**src/rtl/fetch_queue_stage.sv**
```systemverilog
// Instruction-fetch stage: issues in-order fetches over valid/ready, buffers up to DEPTH
// in-flight/returned words, and feeds Decode through a stallable, flushable IF/ID register.
module fetch_queue_stage #(
  parameter int unsigned     XLEN     = 32,
  parameter int unsigned     ILEN     = 32,
  parameter int unsigned     DEPTH    = 4,
  parameter logic [XLEN-1:0] RESET_PC = '0
) (
  input  logic            clk,
  input  logic            rst,
  input  logic            PCSrcE,
  input  logic [XLEN-1:0] PCTargetE,
  input  logic            StallD,
  output logic            imem_req_valid,
  input  logic            imem_req_ready,
  output logic [XLEN-1:0] imem_req_addr,
  input  logic            imem_rsp_valid,
  input  logic [ILEN-1:0] imem_rsp_data,
  output logic [ILEN-1:0] InstrD,
  output logic [XLEN-1:0] PCD,
  output logic [XLEN-1:0] PCPlus4D,
  output logic            ValidD
);

  localparam int unsigned AW = $clog2(DEPTH);
  localparam int unsigned PW = AW + 1;
  localparam logic [PW:0] DEPTH_CNT = (PW+1)'(DEPTH);

  typedef logic [PW-1:0] ptr_t;

  logic [XLEN-1:0] pcf;
  logic [XLEN-1:0] q_pc    [DEPTH];
  logic [ILEN-1:0] q_instr [DEPTH];
  logic [DEPTH-1:0] q_filled;

  ptr_t alloc_ptr, fill_ptr, rd_ptr, drop_cnt;
  ptr_t occ, unfilled, stale_sum, redirect_drop;
  logic [PW:0] budget_used;
  logic [AW-1:0] alloc_idx, fill_idx, rd_idx;
  logic req_fire, rsp_drop, rsp_fill, pop;

  // Pointers carry one extra wrap bit so occ can reach DEPTH.
  assign occ         = alloc_ptr - rd_ptr;
  assign unfilled    = alloc_ptr - fill_ptr;
  assign budget_used = {1'b0, occ} + {1'b0, drop_cnt};
  assign alloc_idx   = alloc_ptr[AW-1:0];
  assign fill_idx    = fill_ptr[AW-1:0];
  assign rd_idx      = rd_ptr[AW-1:0];

  // Responses still owed by the memory count against the budget, so stale words never overrun it.
  assign imem_req_valid = !rst && !PCSrcE && (budget_used < DEPTH_CNT);
  assign imem_req_addr  = pcf;

  assign req_fire = imem_req_valid && imem_req_ready;
  assign rsp_drop = imem_rsp_valid && !PCSrcE && (drop_cnt != '0);
  assign rsp_fill = imem_rsp_valid && !PCSrcE && (drop_cnt == '0) && (unfilled != '0);
  assign pop      = !PCSrcE && !StallD && (occ != '0) && q_filled[rd_idx];

  // A response landing in the redirect cycle is itself one of the stale words.
  assign stale_sum     = drop_cnt + unfilled;
  assign redirect_drop = (imem_rsp_valid && stale_sum != '0) ? stale_sum - ptr_t'(1) : stale_sum;

  always_ff @(posedge clk or posedge rst) begin
    if (rst) begin
      pcf       <= RESET_PC;
      alloc_ptr <= '0;
      fill_ptr  <= '0;
      rd_ptr    <= '0;
      drop_cnt  <= '0;
      q_filled  <= '0;
    end else if (PCSrcE) begin
      pcf      <= PCTargetE;
      rd_ptr   <= alloc_ptr;
      fill_ptr <= alloc_ptr;
      q_filled <= '0;
      drop_cnt <= redirect_drop;
    end else begin
      if (req_fire) begin
        pcf                 <= pcf + XLEN'(4);
        alloc_ptr           <= alloc_ptr + ptr_t'(1);
        q_filled[alloc_idx] <= 1'b0;
      end
      if (rsp_drop) drop_cnt <= drop_cnt - ptr_t'(1);
      if (rsp_fill) begin
        fill_ptr           <= fill_ptr + ptr_t'(1);
        q_filled[fill_idx] <= 1'b1;
      end
      if (pop) rd_ptr <= rd_ptr + ptr_t'(1);
    end
  end

  // NOTE: payload arrays carry no reset; an entry is only read once its filled bit, which is reset, says so.
  always_ff @(posedge clk) begin
    if (req_fire) q_pc[alloc_idx]   <= pcf;
    if (rsp_fill) q_instr[fill_idx] <= imem_rsp_data;
  end

  always_ff @(posedge clk or posedge rst) begin
    if (rst) begin
      InstrD   <= '0;
      PCD      <= '0;
      PCPlus4D <= '0;
      ValidD   <= 1'b0;
    end else if (PCSrcE) begin
      InstrD <= '0;
      ValidD <= 1'b0;
    end else if (!StallD) begin
      if (pop) begin
        InstrD   <= q_instr[rd_idx];
        PCD      <= q_pc[rd_idx];
        PCPlus4D <= q_pc[rd_idx] + XLEN'(4);
        ValidD   <= 1'b1;
      end else begin
        InstrD <= '0;
        ValidD <= 1'b0;
      end
    end
  end

  a_no_orphan_rsp: assert property (@(posedge clk) disable iff (rst)
    !(imem_rsp_valid && drop_cnt == '0 && unfilled == '0));

  a_drop_bounded: assert property (@(posedge clk) disable iff (rst)
    {1'b0, drop_cnt} <= DEPTH_CNT);

endmodule

```
**config.mk**
```make
export PLATFORM = asap7
export DESIGN_NAME = fetch_queue_stage
export DESIGN_NICKNAME = d
export VERILOG_FILES = /design/src/rtl/fetch_queue_stage.sv
export SDC_FILE = /design/constraint.sdc
export NUM_CORES = 1
export LEC_CHECK = 0
export BUFFER_PORTS_ARGS = -buffer_cell BUFx2_ASAP7_75t_R
export CELL_PAD_IN_SITES_DETAIL_PLACEMENT = 1
export CELL_PAD_IN_SITES_GLOBAL_PLACEMENT = 1
export CORE_ASPECT_RATIO = 1.5
export CORE_MARGIN = 3
export CORE_UTILIZATION = 52
export CORNER = TC
export DETAILED_ROUTE_END_ITERATION = 8
export PLACE_DENSITY_LB_ADDON = 0.1
export SLEW_MARGIN = 0
export SYNTH_ARGS = -nofsm -noshare
export SYNTH_HDL_FRONTEND = slang
export SYNTH_SLANG_ARGS = --single-unit
```
**constraint.sdc**
```tcl
# times in ps, capacitances in fF
create_clock -name clk -period 1673 [get_ports clk]
set_input_delay 167.3 -clock clk [delete_from_list [all_inputs] [get_ports clk]]
set_output_delay 167.3 -clock clk [all_outputs]
set_load 2 [all_outputs]
```
==> Flow_metrics.wiki, run 1 <==
{| class="wikitable"
! Metric !! Value
|-
| Number of nets with antenna violations after routing || 0
|-
| Highest ir drop seen on vdd || 0.00164 V
|-
| Inserted Diodes || 0
|-
| Width of the chip || roughly 25 µm
|-
| Result of the run || complete, no violations
|-
| Via density || 7.34
|-
| Multi-input combinational cell area || between 100 and 150 µm²
|-
| DR DRC count || 0
|-
| Clock Path Buffers || 3
|-
| Post-layout net count || roughly 2400
|-
| Total die area || approximately 850 µm²
|-
| Portion of the clock cycle consumed by the worst path in the final layout || 0.439
|-
| GRT Total Usage || 0.0878
|-
| Max-cap violation count || 0
|-
| Pin count of the biggest net entering global routing || roughly 120
|-
| Number of storage elements in the synthesis netlist || around 400
|-
| Clock transition at path regs || 18 ps
|-
| Initial cell density of the core || 0.530
|-
| Total global routing overflow || 0
|-
| Total power || around 1300 µW
|-
| Post-layout minimum cycle time || about 730 ps
|-
| Actual slew at the worst max-slew pin || roughly 300 ps
|-
| Cell Pwr Density || ~4300 nW/µm²
|-
| Final Hold Vio Count || 0
|-
| Global placer's final weighted congestion || between 0.5 and 0.6
|-
| Number of DRC markers in iteration 0 || 357
|-
| Slew margin rel. || 0.0622
|-
| Synthesized area per cell || around 0.13 µm²
|-
| First-pass GRT wire length || a little under 10000 µm
|-
| IO Port Bufs || between 150 and 200
|-
| Leading register cell type out of synthesis || DFFHQNx1_ASAP7_75t_R
|-
| Worst clock skew on the final layout || about 10 ps
|-
| Number of max-slew violations in the final report || 0
|-
| Sequential fraction of the synthesis area || 0.465
|-
| Number of different library cells in the post-synthesis netlist || 39
|-
| Layout fillers || 3739
|-
| Floorplan Core Area || between 500 and 600 µm²
|-
| Max H-tree Level || 1
|-
| Clock latency on the worst-skew pair || 93 ps
|-
| Async SR Flop Fraction || 0.358
|-
| Via count of the first global-routing pass || around 18000
|-
| Combined area of all synthesized cells || roughly 280 µm²
|-
| Top-level port count || 200
|-
| Vias || between 15000 and 20000
|-
| Number of cells produced by synthesis || a little over 2000
|-
| Worst hold slack after final layout || approximately 57 ps
|-
| Endpoint class of the critical path || flip-flop
|-
| Synth warnings || 1
|-
| Area growth, synth to finish || 9.59%
|-
| Kind of start point of the critical path || flip-flop
|-
| Post-DP HPWL || between 4000 and 5000 µm
|-
| CTS tree || done
|-
| Highest fanout seen on the critical path || 37
|-
| Sum of negative setup slack || 0 ps
|-
| Cell area after placement || between 200 and 300 µm²
|-
| Number of buffers added to fix hold violations after cts || 0
|-
| Leakage power figure || between 0.2 and 0.25 µW
|-
| Height of the chip || around 34 µm
|-
| Sequential cell area || ~130 µm²
|-
| Peak Freq || ~1400 MHz
|-
| Hold crit path type || reg2reg
|-
| Number of buffers added for setup after CTS || 0
|-
| Total wirelength of the detailed-routed design || ~6400 µm
|-
| Kind of critical path || reg2reg
|-
| Clk sinks || roughly 400
|-
| Layout Cell Area excl Fill || ~300 µm²
|-
| Post-cts repair resize count || 0
|-
| Critical Path RT || roughly 1700 ps
|-
| RSZ-0062 raised after global routing || false
|-
| Average routed wire per standard cell || around 2.5 µm
|-
| Detailed-routing iteration count for the pre-antenna-repair pass || 4
|-
| Number of rows created at floorplan || between 100 and 150
|-
| Arr. time, crit path || about 800 ps
|-
| Count of endpoints failing setup in the final report || 0
|-
| Root buffer selected by CTS || BUFx8_ASAP7_75t_R
|-
| Number of buffers created by CTS || 21
|-
| Share of final-layout standard cells stronger than drive strength 1 || 0.278
|}
cell usage after synthesis, drive strengths merged (2+ instances only):
| cell | count | area share |
|---|---|---|
| AND2 | 33 | 0.010 |
| AND3 | 20 | 0.0063 |
| AND4 | 10 | 0.0037 |
| AND5 | 7 | 0.0029 |
| AO21 | 272 | 0.086 |
| AO221 | 6 | 0.0032 |
| AO32 | 46 | 0.019 |
| AOI21 | 27 | 0.011 |
| AOI211 | 5 | 0.0032 |
| BUF | 152 | 0.040 |
| DFFASRHQN | 143 | 0.20 |
| DFFHQN | 256 | 0.27 |
| FA | 3 | 0.0022 |
| INV | 240 | 0.038 |
| NAND2 | 233 | 0.074 |
| NAND3 | 3 | 0.0017 |
| NOR2 | 188 | 0.059 |
| OA21 | 160 | 0.059 |
| OA211 | 80 | 0.034 |
| OA22 | 3 | 0.0016 |
| OA222 | 3 | 0.0019 |
| OAI21 | 47 | 0.020 |
| OAI22 | 2 | 0.0011 |
| OR2 | 63 | 0.020 |
| OR3 | 19 | 0.0060 |
| OR4 | 7 | 0.0026 |
| OR5 | 4 | 0.0017 |
| XNOR2 | 29 | 0.017 |
| XOR2 | 10 | 0.0058 |
cell families after synthesis:
family                   after synthesis  share of synthesized area
adder cells (fa/ha/maj)                3                    0.00221
other                                  1                   0.000158
buffers and inverters                392                     0.0783
XOR/XNOR                              39                     0.0226
AO/OA/AOI/OAI                        656                      0.243
AND/OR/NAND/NOR                      587                      0.188
flip-flops                           399                      0.465
stage by stage:
stage	util	setup slack [ps]	std cells
finish	0.581	938	2530
global route	0.581	905	2530
CTS	0.581	937	2530
detailed placement	0.564	944	2493
global placement	0.564	955	2493
floorplan	-	1085	2219
report_power, final:
group / internal, µW / total [µW] / switching (µW)
Clock: 104 / 202 / 97.4
Combinational: 292 / 560 / 268
Sequential: 466 / 548 / 81.9
Total: 863 / 1310 / 447
layer usage:
layer  up-vias  share of wire  track usage  routed length, µm
M7           -              0            0                  0
M6           0              0            0                  0
M5           0          0.035       0.0207                223
M4         156          0.096       0.0315                622
M3         801           0.51        0.191               3300
M2       10466           0.36        0.181               2300
M1        7142              -            -                  -
critical path: stages, from the launching register on:
cell and delay, ps:
DFFASRHQNx1_ASAP7_75t_R 67, INVx2_ASAP7_75t_R 51, NAND2x1_ASAP7_75t_R 40, FAx1_ASAP7_75t_R 80
NAND2x1_ASAP7_75t_R 26, AOI211x1_ASAP7_75t_R 49, NAND2x1_ASAP7_75t_R 101, OR3x1_ASAP7_75t_R 136
BUFx3_ASAP7_75t_R 91, AO21x1_ASAP7_75t_R 34, AND2x2_ASAP7_75t_R 20
cells in the final DEF, fill, tap and decap left out, drive strengths merged, types with 2 or more instances in the layout:
master,instances
AO21,272
DFFHQN,256
BUF,253
INV,243
NAND2,233
NOR2,188
OA21,160
DFFASRHQN,143
TIEHI,143
OA211,80
OR2,63
OAI21,47
AO32,46
AND2,33
XNOR2,29
AOI21,27
AND3,20
OR3,19
AND4,10
XOR2,10
AND5,7
OR4,7
AO221,6
AOI211,5
OR5,4
OA222,3
OA22,3
NAND3,3
FA,3
OAI22,2
registers in the layout, summed over array words and instances (netlist names):
signal         flops
q_instr          128
q_pc             128
InstrD            32
PCD               32
imem_req_addr     32
PCPlus4D          30
q_filled           4
alloc_ptr          3
drop_cnt           3
fill_ptr           3
rd_ptr             3
ValidD             1
final cells by class:
cell class	instances	area share
sequential	399	0.424
tap	206	0.0198
clock inverter	4	0.00187
clock buffer	33	0.0273
multi-input combinational	1285	0.417
tie	143	0.0206
timing repair buffer	220	0.0546
inverter	240	0.0349
path summary, 6_finish.rpt:
check                           slack (ps)  cells after the start    startpoint                 to
worst max-delay path                   938                     10     rd_ptr[0]        q_filled[1]
worst min-delay path                    57                      1  PCPlus4D[10]       PCPlus4D[10]
worst max register to register         938                     10     rd_ptr[0]        q_filled[1]
worst min register to register          57                      1  PCPlus4D[10]       PCPlus4D[10]
max in group asynchronous             1414                      3           rst        PCPlus4D[4]
min in group asynchronous              106                      2           rst  imem_req_addr[23]
Power figures use the tool's default switching activity.
==> run 2, diff against run 1 <==
CORE_UTILIZATION = 48   (was 52)
clock period = 690 ps   (was 1673 ps; I/O delays follow)
==> Flow_metrics.wiki, run 2 (synthesized netlist as in run 1, its figures left out) <==
{| class="wikitable"
! Metric !! Value
|-
| Inserted Diodes || 0 (unchanged)
|-
| Number of rows created at floorplan || 108 (+4.9%)
|-
| Hold Path Origin || PCTargetE[6]
|-
| Endpoint class of the critical path || flip-flop
|-
| R2r endpoint || q_filled[1]
|-
| Total die area || 907 µm² (+6.6%)
|-
| Via density || 7.22 (-1.6%)
|-
| Pin count of the biggest net entering global routing || 229 (+96%)
|-
| Hold crit path type || in2reg
|-
| Number of nets with antenna violations after routing || 0 (unchanged)
|-
| Detailed-routing iteration count for the pre-antenna-repair pass || 4 (unchanged)
|-
| Average routed wire per standard cell || 2.56 µm (+0.57%)
|-
| Area growth, synth to finish || 11.2%
|-
| CTS tree || done
|-
| Actual slew at the worst max-slew pin || 256 ps (-44.4 ps)
|-
| Top-level port count || 200 (unchanged)
|-
| Arr. time, crit path || 643 ps (-164 ps)
|-
| Total global routing overflow || 0 (unchanged)
|-
| Max H-tree Level || 1 (unchanged)
|-
| GRT Total Usage || 0.0849 (-0.00286)
|-
| RSZ-0062 raised after global routing || false
|-
| Number of DRC markers in iteration 0 || 378 (+5.9%)
|-
| Post-cts repair resize count || 0 (unchanged)
|-
| Max-cap violation count || 0 (unchanged)
|-
| Height of the chip || 35.4 µm (+3.4%)
|-
| Global placer's final weighted congestion || 0.572 (-1.6%)
|-
| Sum of negative setup slack || 0 ps (unchanged)
|-
| Worst clock skew on the final layout || 10.5 ps (+0.325 ps)
|-
| Width of the chip || 25.6 µm (+3.1%)
|-
| Clock latency on the worst-skew pair || 94 ps (+2 ps)
|-
| Post-layout minimum cycle time || 570 ps (-164 ps)
|-
| Portion of the clock cycle consumed by the worst path in the final layout || 0.827 (+0.387)
|-
| Post-DP HPWL || 4610 µm (+1.4%)
|-
| Non-Filler Instances || 2586 (+2.2%)
|-
| Share of final-layout standard cells stronger than drive strength 1 || 0.292 (+0.0140)
|-
| Root buffer selected by CTS || BUFx8_ASAP7_75t_R
|-
| Slew margin rel. || 0.201 (+0.139)
|-
| Peak Freq || 1750 MHz (+29%)
|-
| Clock transition at path regs || 20 ps (+2 ps)
|-
| Via count of the first global-routing pass || 18111 (+1.7%)
|-
| Vias || 18663 (+0.53%)
|-
| IO Port Bufs || 199 (unchanged)
|-
| Total wirelength of the detailed-routed design || 6630 µm (+2.8%)
|-
| Number of buffers created by CTS || 21 (unchanged)
|-
| Largest registers || q_instr: 128 flops, q_pc: 128 flops
|-
| Most frequent cells in the layout || AO21x1_ASAP7_75t_R (272), DFFHQNx1_ASAP7_75t_R (256), BUFx2_ASAP7_75t_R (244)
|-
| Clk sinks || 399 (unchanged)
|-
| Number of max-slew violations in the final report || 0 (unchanged)
|-
| Terminating pin of the worst hold path || imem_req_addr[6]
|-
| Post-layout net count || 2430 (+2.0%)
|-
| Highest ir drop seen on vdd || 0.00368 V (+130%)
|-
| Number of buffers added for setup after CTS || 0 (unchanged)
|-
| Worst R2R Start || alloc_ptr[1]
|-
| Logic depth of the worst register-to-register path || 10 (unchanged)
|-
| Count of endpoints failing setup in the final report || 0 (unchanged)
|-
| Floorplan Core Area || 570 µm² (+9.1%)
|-
| DR DRC count || 0 (unchanged)
|-
| Kind of start point of the critical path || flip-flop
|-
| Kind of critical path || reg2reg
|-
| Result of the run || complete, no violations
|-
| Number of cells on the worst hold path || 2 (+1)
|-
| Flop2flop setup slack || 120 ps (-819 ps)
|-
| Cell Pwr Density || 10400 nW/µm² (+140%)
|-
| Final Hold Vio Count || 0 (unchanged)
|-
| Clock Path Buffers || 3 (unchanged)
|-
| Initial cell density of the core || 0.486 (-0.0441)
|-
| Leakage power figure || 0.234 µW (+2.6%)
|-
| Highest fanout seen on the critical path || 31 (-16%)
|-
| Leading cell type in the layout, fill and taps excluded || AO21x1_ASAP7_75t_R
|-
| First-pass GRT wire length || 10000 µm (+2.1%)
|-
| Critical Path RT || 762 ps (-983 ps)
|-
| Placed cell count || 2508 (+0.60%)
|}
[run 2: changes by cell type in the layout (fill, tap and decap cells not counted)]
cell / previous run / this run
BUFx24_ASAP7_75t_R: 0 / 3
CKINVDCx10_ASAP7_75t_R: 1 / 0
BUFx3_ASAP7_75t_R: 17 / 19
BUFx2_ASAP7_75t_R: 199 / 244
BUFx4_ASAP7_75t_R: 1 / 0
BUFx10_ASAP7_75t_R: 5 / 7
BUFx6f_ASAP7_75t_R: 4 / 6
INVx3_ASAP7_75t_R: 3 / 1
BUFx4f_ASAP7_75t_R: 3 / 2
BUFx8_ASAP7_75t_R: 6 / 3
[run 2: final cells by class]
class	instances	area, µm²
Tie cell	143	6.25
Sequential cell	399	129
Fill cell	3931	262
Timing Repair Buffer	267	21.0
Multi-Input combinational cell	1285	126
Clock inverter	1	0.0729
Clock buffer	35	8.56
Tap cell	216	6.30
Inverter	240	10.6
[run 2: worst max path at each step]
stage	from	endpoint	slack, ps	cells after the start
finish	alloc_ptr[1]	q_filled[1]	120	10
global route	alloc_ptr[1]	q_filled[1]	107	10
CTS	alloc_ptr[1]	q_filled[1]	122	10
detailed placement	alloc_ptr[1]	q_filled[1]	127	10
global placement	alloc_ptr[1]	q_filled[1]	138	10
floorplan	rd_ptr[0]	q_pc[1][16]	102	18
[run 2: worst max-delay path, cell delays in order, from the launching register on]
cell                     delay (ps)
DFFASRHQNx1_ASAP7_75t_R          90
INVx1_ASAP7_75t_R                51
FAx1_ASAP7_75t_R                 86
NAND2x1_ASAP7_75t_R              26
AOI211x1_ASAP7_75t_R             51
NAND2x1_ASAP7_75t_R              71
BUFx3_ASAP7_75t_R                45
OR3x1_ASAP7_75t_R                24
BUFx3_ASAP7_75t_R                48
AO21x1_ASAP7_75t_R               32
AND2x2_ASAP7_75t_R               20
[run 2: timing repair]
action / CTS / global route
hold endpoints to repair: 162 / 0
endpoints found under the setup margin: 0 / 0
hold buffers: 40 / 0
[run 2: power by group]
group | internal, µW | switching (µW)
combinational | 723 | 656
sequential | 1130 | 197
clock | 257 | 233
[run 2: layer usage]
| metal | vias up | share of wire | GRT usage | routed length [µm] |
|---|---|---|---|---|
| M1 | 7234 | - | - | - |
| M5 | 4 | 0.033 | 0.0188 | 219 |
| M7 | - | 0 | 0 | 0 |
| M4 | 147 | 0.092 | 0.0284 | 607 |
| M3 | 685 | 0.52 | 0.187 | 3420 |
| M6 | 0 | 0 | 0 | 0 |
| M2 | 10593 | 0.36 | 0.175 | 2380 |
[run 2: per-stage QoR]
step / hold slack, ps / utilization / total power (µW) / cell area [µm²] / setup WS, ps
after global routing: 0.283 / 0.541 / 3320 / 308 / 107
final: 3.57 / 0.541 / 3200 / 308 / 120
after detailed placement: 57.7 / 0.519 / 2730 / 296 / 127
after global placement: 56.9 / 0.519 / 2710 / 296 / 138
after CTS: 0.702 / 0.539 / 3220 / 307 / 122
after floorplan: 54.8 / - / 2500 / 283 / 102
==> run 3, diff against run 2 <==
ABC_AREA = 1   (was default)
CORE_UTILIZATION = 43   (was 48)
clock period = 466 ps   (was 690 ps; I/O delays follow)
==> Flow_metrics.wiki, run 3 <==
{| class="wikitable"
! Metric !! Value
|-
| Cell Pwr Density || 13900 nW/µm² (+34%)
|-
| Logic depth of the worst register-to-register path || 13 (+3)
|-
| Vias || 20157 (+8.0%)
|-
| Cell seen most often among critical-path stages || NOR2x1_ASAP7_75t_R
|-
| Leading cell type in the layout, fill and taps excluded || INVx1_ASAP7_75t_R
|-
| Cell with the largest stage delay on the worst path || DFFASRHQNx1_ASAP7_75t_R
|-
| Terminating pin of the worst hold path || imem_req_addr[12]
|-
| Sequential fraction of the synthesis area || 0.441 (-0.0246)
|-
| Post-synthesis compound-gate area fraction || 0.233 (-0.0102)
|-
| Average routed wire per standard cell || 2.56 µm (about the same)
|-
| Most numerous cell types in the synthesized netlist || INVx1_ASAP7_75t_R (374), NOR2x1_ASAP7_75t_R (315), AO21x1_ASAP7_75t_R (261)
|-
| Floorplan Core Area || 670 µm² (+18%)
|-
| Portion of the clock cycle consumed by the worst path in the final layout || 0.957 (+0.130)
|-
| Worst R2R Start || rd_ptr[0]
|-
| Clock Path Buffers || 3 (unchanged)
|-
| Share of the synthesized area in the top cell type || 0.255 (-0.0142)
|-
| Clk sinks || 399 (unchanged)
|-
| Via count of the first global-routing pass || 19725 (+8.9%)
|-
| Number of different library cells in the post-synthesis netlist || 41 (+5.1%)
|-
| Leading register cell type out of synthesis || DFFHQNx1_ASAP7_75t_R
|-
| Share of final-layout standard cells stronger than drive strength 1 || 0.245 (-0.0470)
|-
| Highest ir drop seen on vdd || 0.00608 V (+65%)
|-
| Post-DP HPWL || 5690 µm (+23%)
|-
| Most frequent cell after synthesis || INVx1_ASAP7_75t_R
|-
| Number of rows created at floorplan || 117 (+8.3%)
|-
| Highest fanout seen on the critical path || 34 (+9.7%)
|-
| Global placer's final weighted congestion || 0.559 (-2.2%)
|-
| Number of storage elements in the synthesis netlist || 399 (unchanged)
|-
| Pin count of the biggest net entering global routing || 81 (-65%)
|-
| Critical Path RT || 538 ps (-224 ps)
|-
| Number of cells on the worst hold path || 5 (+3)
|-
| Hold crit path type || in2reg
|-
| Xor and xnor area share after synthesis || 0.0231 (+0.000449)
|-
| Layout fillers || 4635 (+18%)
|-
| Multi-input combinational cell area || 135 µm² (+6.5%)
|-
| Number of DRC markers in iteration 0 || 430 (+14%)
|-
| Result of the run || complete, no violations
|-
| Most frequent cells in the layout || INVx1_ASAP7_75t_R (370), NOR2x1_ASAP7_75t_R (314), BUFx2_ASAP7_75t_R (306)
|-
| Number of buffers created by CTS || 22 (+4.8%)
|-
| Post-layout minimum cycle time || 446 ps (-124 ps)
|-
| Arr. time, crit path || 518 ps (-125 ps)
|-
| Clock latency on the worst-skew pair || 96 ps (about the same)
|-
| Max-cap violation count || 0 (unchanged)
|-
| Number of max-slew violations in the final report || 0 (unchanged)
|-
| Combined area of all synthesized cells || 293 µm² (+5.6%)
|-
| Total wirelength of the detailed-routed design || 7490 µm (+13%)
|-
| RSZ-0062 raised after global routing || false
|-
| Post-layout net count || 2747 (+13%)
|-
| IO Port Bufs || 199 (unchanged)
|-
| Kind of critical path || reg2reg
|-
| Flop2flop setup slack || 20 ps (-100 ps)
|-
| Area growth, synth to finish || 14.0%
|-
| Max H-tree Level || 1 (unchanged)
|-
| Sum of negative setup slack || 0 ps (unchanged)
|-
| Sequence of cells on the critical path || BUFx6f, NOR2x1, BUFx6f, BUFx3, AOI22x1, OAI21x1, NAND2x1, NOR2x1, NAND2x1, NOR2x1, NAND3x1, NOR2x1, NOR2x1
|-
| Total global routing overflow || 0 (unchanged)
|-
| Hold Path Origin || PCTargetE[12]
|-
| Synth warnings || 1 (unchanged)
|-
| First-pass GRT wire length || 11200 µm (+12%)
|-
| Peak Freq || 2240 MHz (+28%)
|-
| Kind of start point of the critical path || flip-flop
|-
| Number of nets with antenna violations after routing || 0 (unchanged)
|-
| Area share of fa/ha/maj cells after synthesis || 0.00209 (-0.000117)
|-
| Slew margin rel. || 0.316 (+0.115)
|-
| Largest cells by area after synthesis || DFFHQNx1_ASAP7_75t_R (26%), DFFASRHQNx1_ASAP7_75t_R (19%), NOR2x1_ASAP7_75t_R (9.4%)
|-
| Worst hold slack after final layout || 6.01 ps (+2.44 ps)
|-
| GRT Total Usage || 0.0846 (-0.000267)
|-
| Endpoint class of the critical path || flip-flop
|-
| Clock transition at path regs || 18 ps (-3 ps)
|-
| Via density || 6.89 (-4.5%)
|-
| Count of endpoints failing setup in the final report || 0 (unchanged)
|-
| Number of cells produced by synthesis || 2271 (+9.3%)
|-
| Largest family of logic cells by synthesized area || compound AO/OA/AOI/OAI gates
|-
| Async SR Flop Fraction || 0.358 (unchanged)
|-
| Largest registers || q_instr: 128 flops, q_pc: 128 flops
|-
| Worst clock skew on the final layout || 11.8 ps (+1.25 ps)
|-
| Top-level port count || 200 (unchanged)
|-
| Sequential cell area || 129 µm² (unchanged)
|-
| Simple-Gate Fraction of Synth Area || 0.201 (+0.0132)
|-
| Height of the chip || 37.9 µm (+7.1%)
|-
| Detailed-routing iteration count for the pre-antenna-repair pass || 4 (unchanged)
|-
| Root buffer selected by CTS || BUFx8_ASAP7_75t_R
|-
| Largest area contributor in the synthesized netlist || DFFHQNx1_ASAP7_75t_R
|-
| Inserted Diodes || 0 (unchanged)
|-
| Width of the chip || 27.3 µm (+6.6%)
|-
| Actual slew at the worst max-slew pin || 219 ps (-36.7 ps)
|-
| Synthesized area per cell || 0.129 µm² (-3.4%)
|-
| R2r endpoint || PCPlus4D[28]
|-
| CTS tree || done
|-
| Final Hold Vio Count || 0 (unchanged)
|-
| Total die area || 1040 µm² (+14%)
|-
| DR DRC count || 0 (unchanged)
|-
| Initial cell density of the core || 0.436 (-0.0497)
|-
| Slowest cell delay on critical path || 78 ps (-12 ps)
|-
| Leakage power figure || 0.263 µW (+12%)
|}
[run 3: cell types whose count changed after synthesis, moves of 39 or more]
cell                 change
INVx1_ASAP7_75t_R      +134
NOR2x1_ASAP7_75t_R     +127
OAI21x1_ASAP7_75t_R     +78
OA211x2_ASAP7_75t_R     -70
OR2x2_ASAP7_75t_R       -61
OA21x2_ASAP7_75t_R      -49
AOI22x1_ASAP7_75t_R     +39
[run 3: cell families (layout without fill, tap and decap cells)]
logic type	Yosys count	after routing
AND/OR/NAND/NOR	656	656
AO/OA/AOI/OAI	642	642
buffers and inverters	528	805
flip-flops	399	399
XOR/XNOR	42	42
adder cells (fa/ha/maj)	3	3
other	1	143
[run 3: worst max-delay path, delay by kind of cell, from the launching register on]
family / cells / cell delay, ps
simple gates: 8 / 167
flops: 1 / 78
compound gates: 2 / 46
buf+inv: 3 / 118
[run 3: where the power goes]
part,internal [µW],switching (µW)
Clock,364,363
Sequential,1630,231
Combinational,902,1140
Total,2900,1730
[run 3: metrics by stage]
| step | worst slack [ps] | util | power (µW) | cell area [µm²] | cells |
|---|---|---|---|---|---|
| 2_1_floorplan | 0.788 | - | 3540 | 300 | 2413 |
| 5_1_grt | 3.57 | 0.497 | 4800 | 333 | 2924 |
| 3_5_place_dp | 14.2 | 0.472 | 3930 | 317 | 2778 |
| 6_report | 20.1 | 0.497 | 4630 | 333 | 2924 |
| 4_1_cts | 7.61 | 0.497 | 4660 | 333 | 2923 |
| 3_3_place_gp | 17.5 | 0.472 | 3900 | 317 | 2778 |
[run 3: area by class of cell]
type,count,area share
Sequential cell,399,0.386
Tie cell,143,0.0188
Tap cell,234,0.0205
Clock buffer,31,0.0239
Inverter,378,0.0502
Multi-Input combinational cell,1343,0.404
Timing Repair Buffer,387,0.0935
Clock inverter,9,0.00284
[run 3: timing repair]
| action | 4_1_cts | 5_1_grt |
|---|---|---|
| hold buffers | 103 | 1 |
| endpoints found under the setup margin | 1 | 26 |
| endpoints found under the hold margin | 118 | 1 |
| setup buffers | 2 | 0 |
| gates resized for setup | 0 | 5 |
[run 3: worst max path at each step]
stage              start            to  slack, ps  cells past startpoint
5_1_grt        rd_ptr[0]  PCPlus4D[28]          4                     13
3_3_place_gp   rd_ptr[0]  PCPlus4D[15]         18                     13
4_1_cts        rd_ptr[0]     InstrD[6]          8                     12
3_5_place_dp   rd_ptr[1]  PCPlus4D[15]         14                     12
2_1_floorplan  rd_ptr[0]   q_pc[1][20]        0.8                     18
6_report       rd_ptr[0]  PCPlus4D[28]         20                     13
[run 3: routing by layer]
| layer | track usage | up-vias | routed length (µm) |
|---|---|---|---|
| M4 | 0.0237 | 125 | 581 |
| M7 | 0 | - | 0 |
| M1 | - | 7862 | - |
| M2 | 0.173 | 11494 | 2740 |
| M6 | 0 | 0 | 0 |
| M5 | 0.0142 | 0 | 181 |
| M3 | 0.195 | 676 | 3990 |
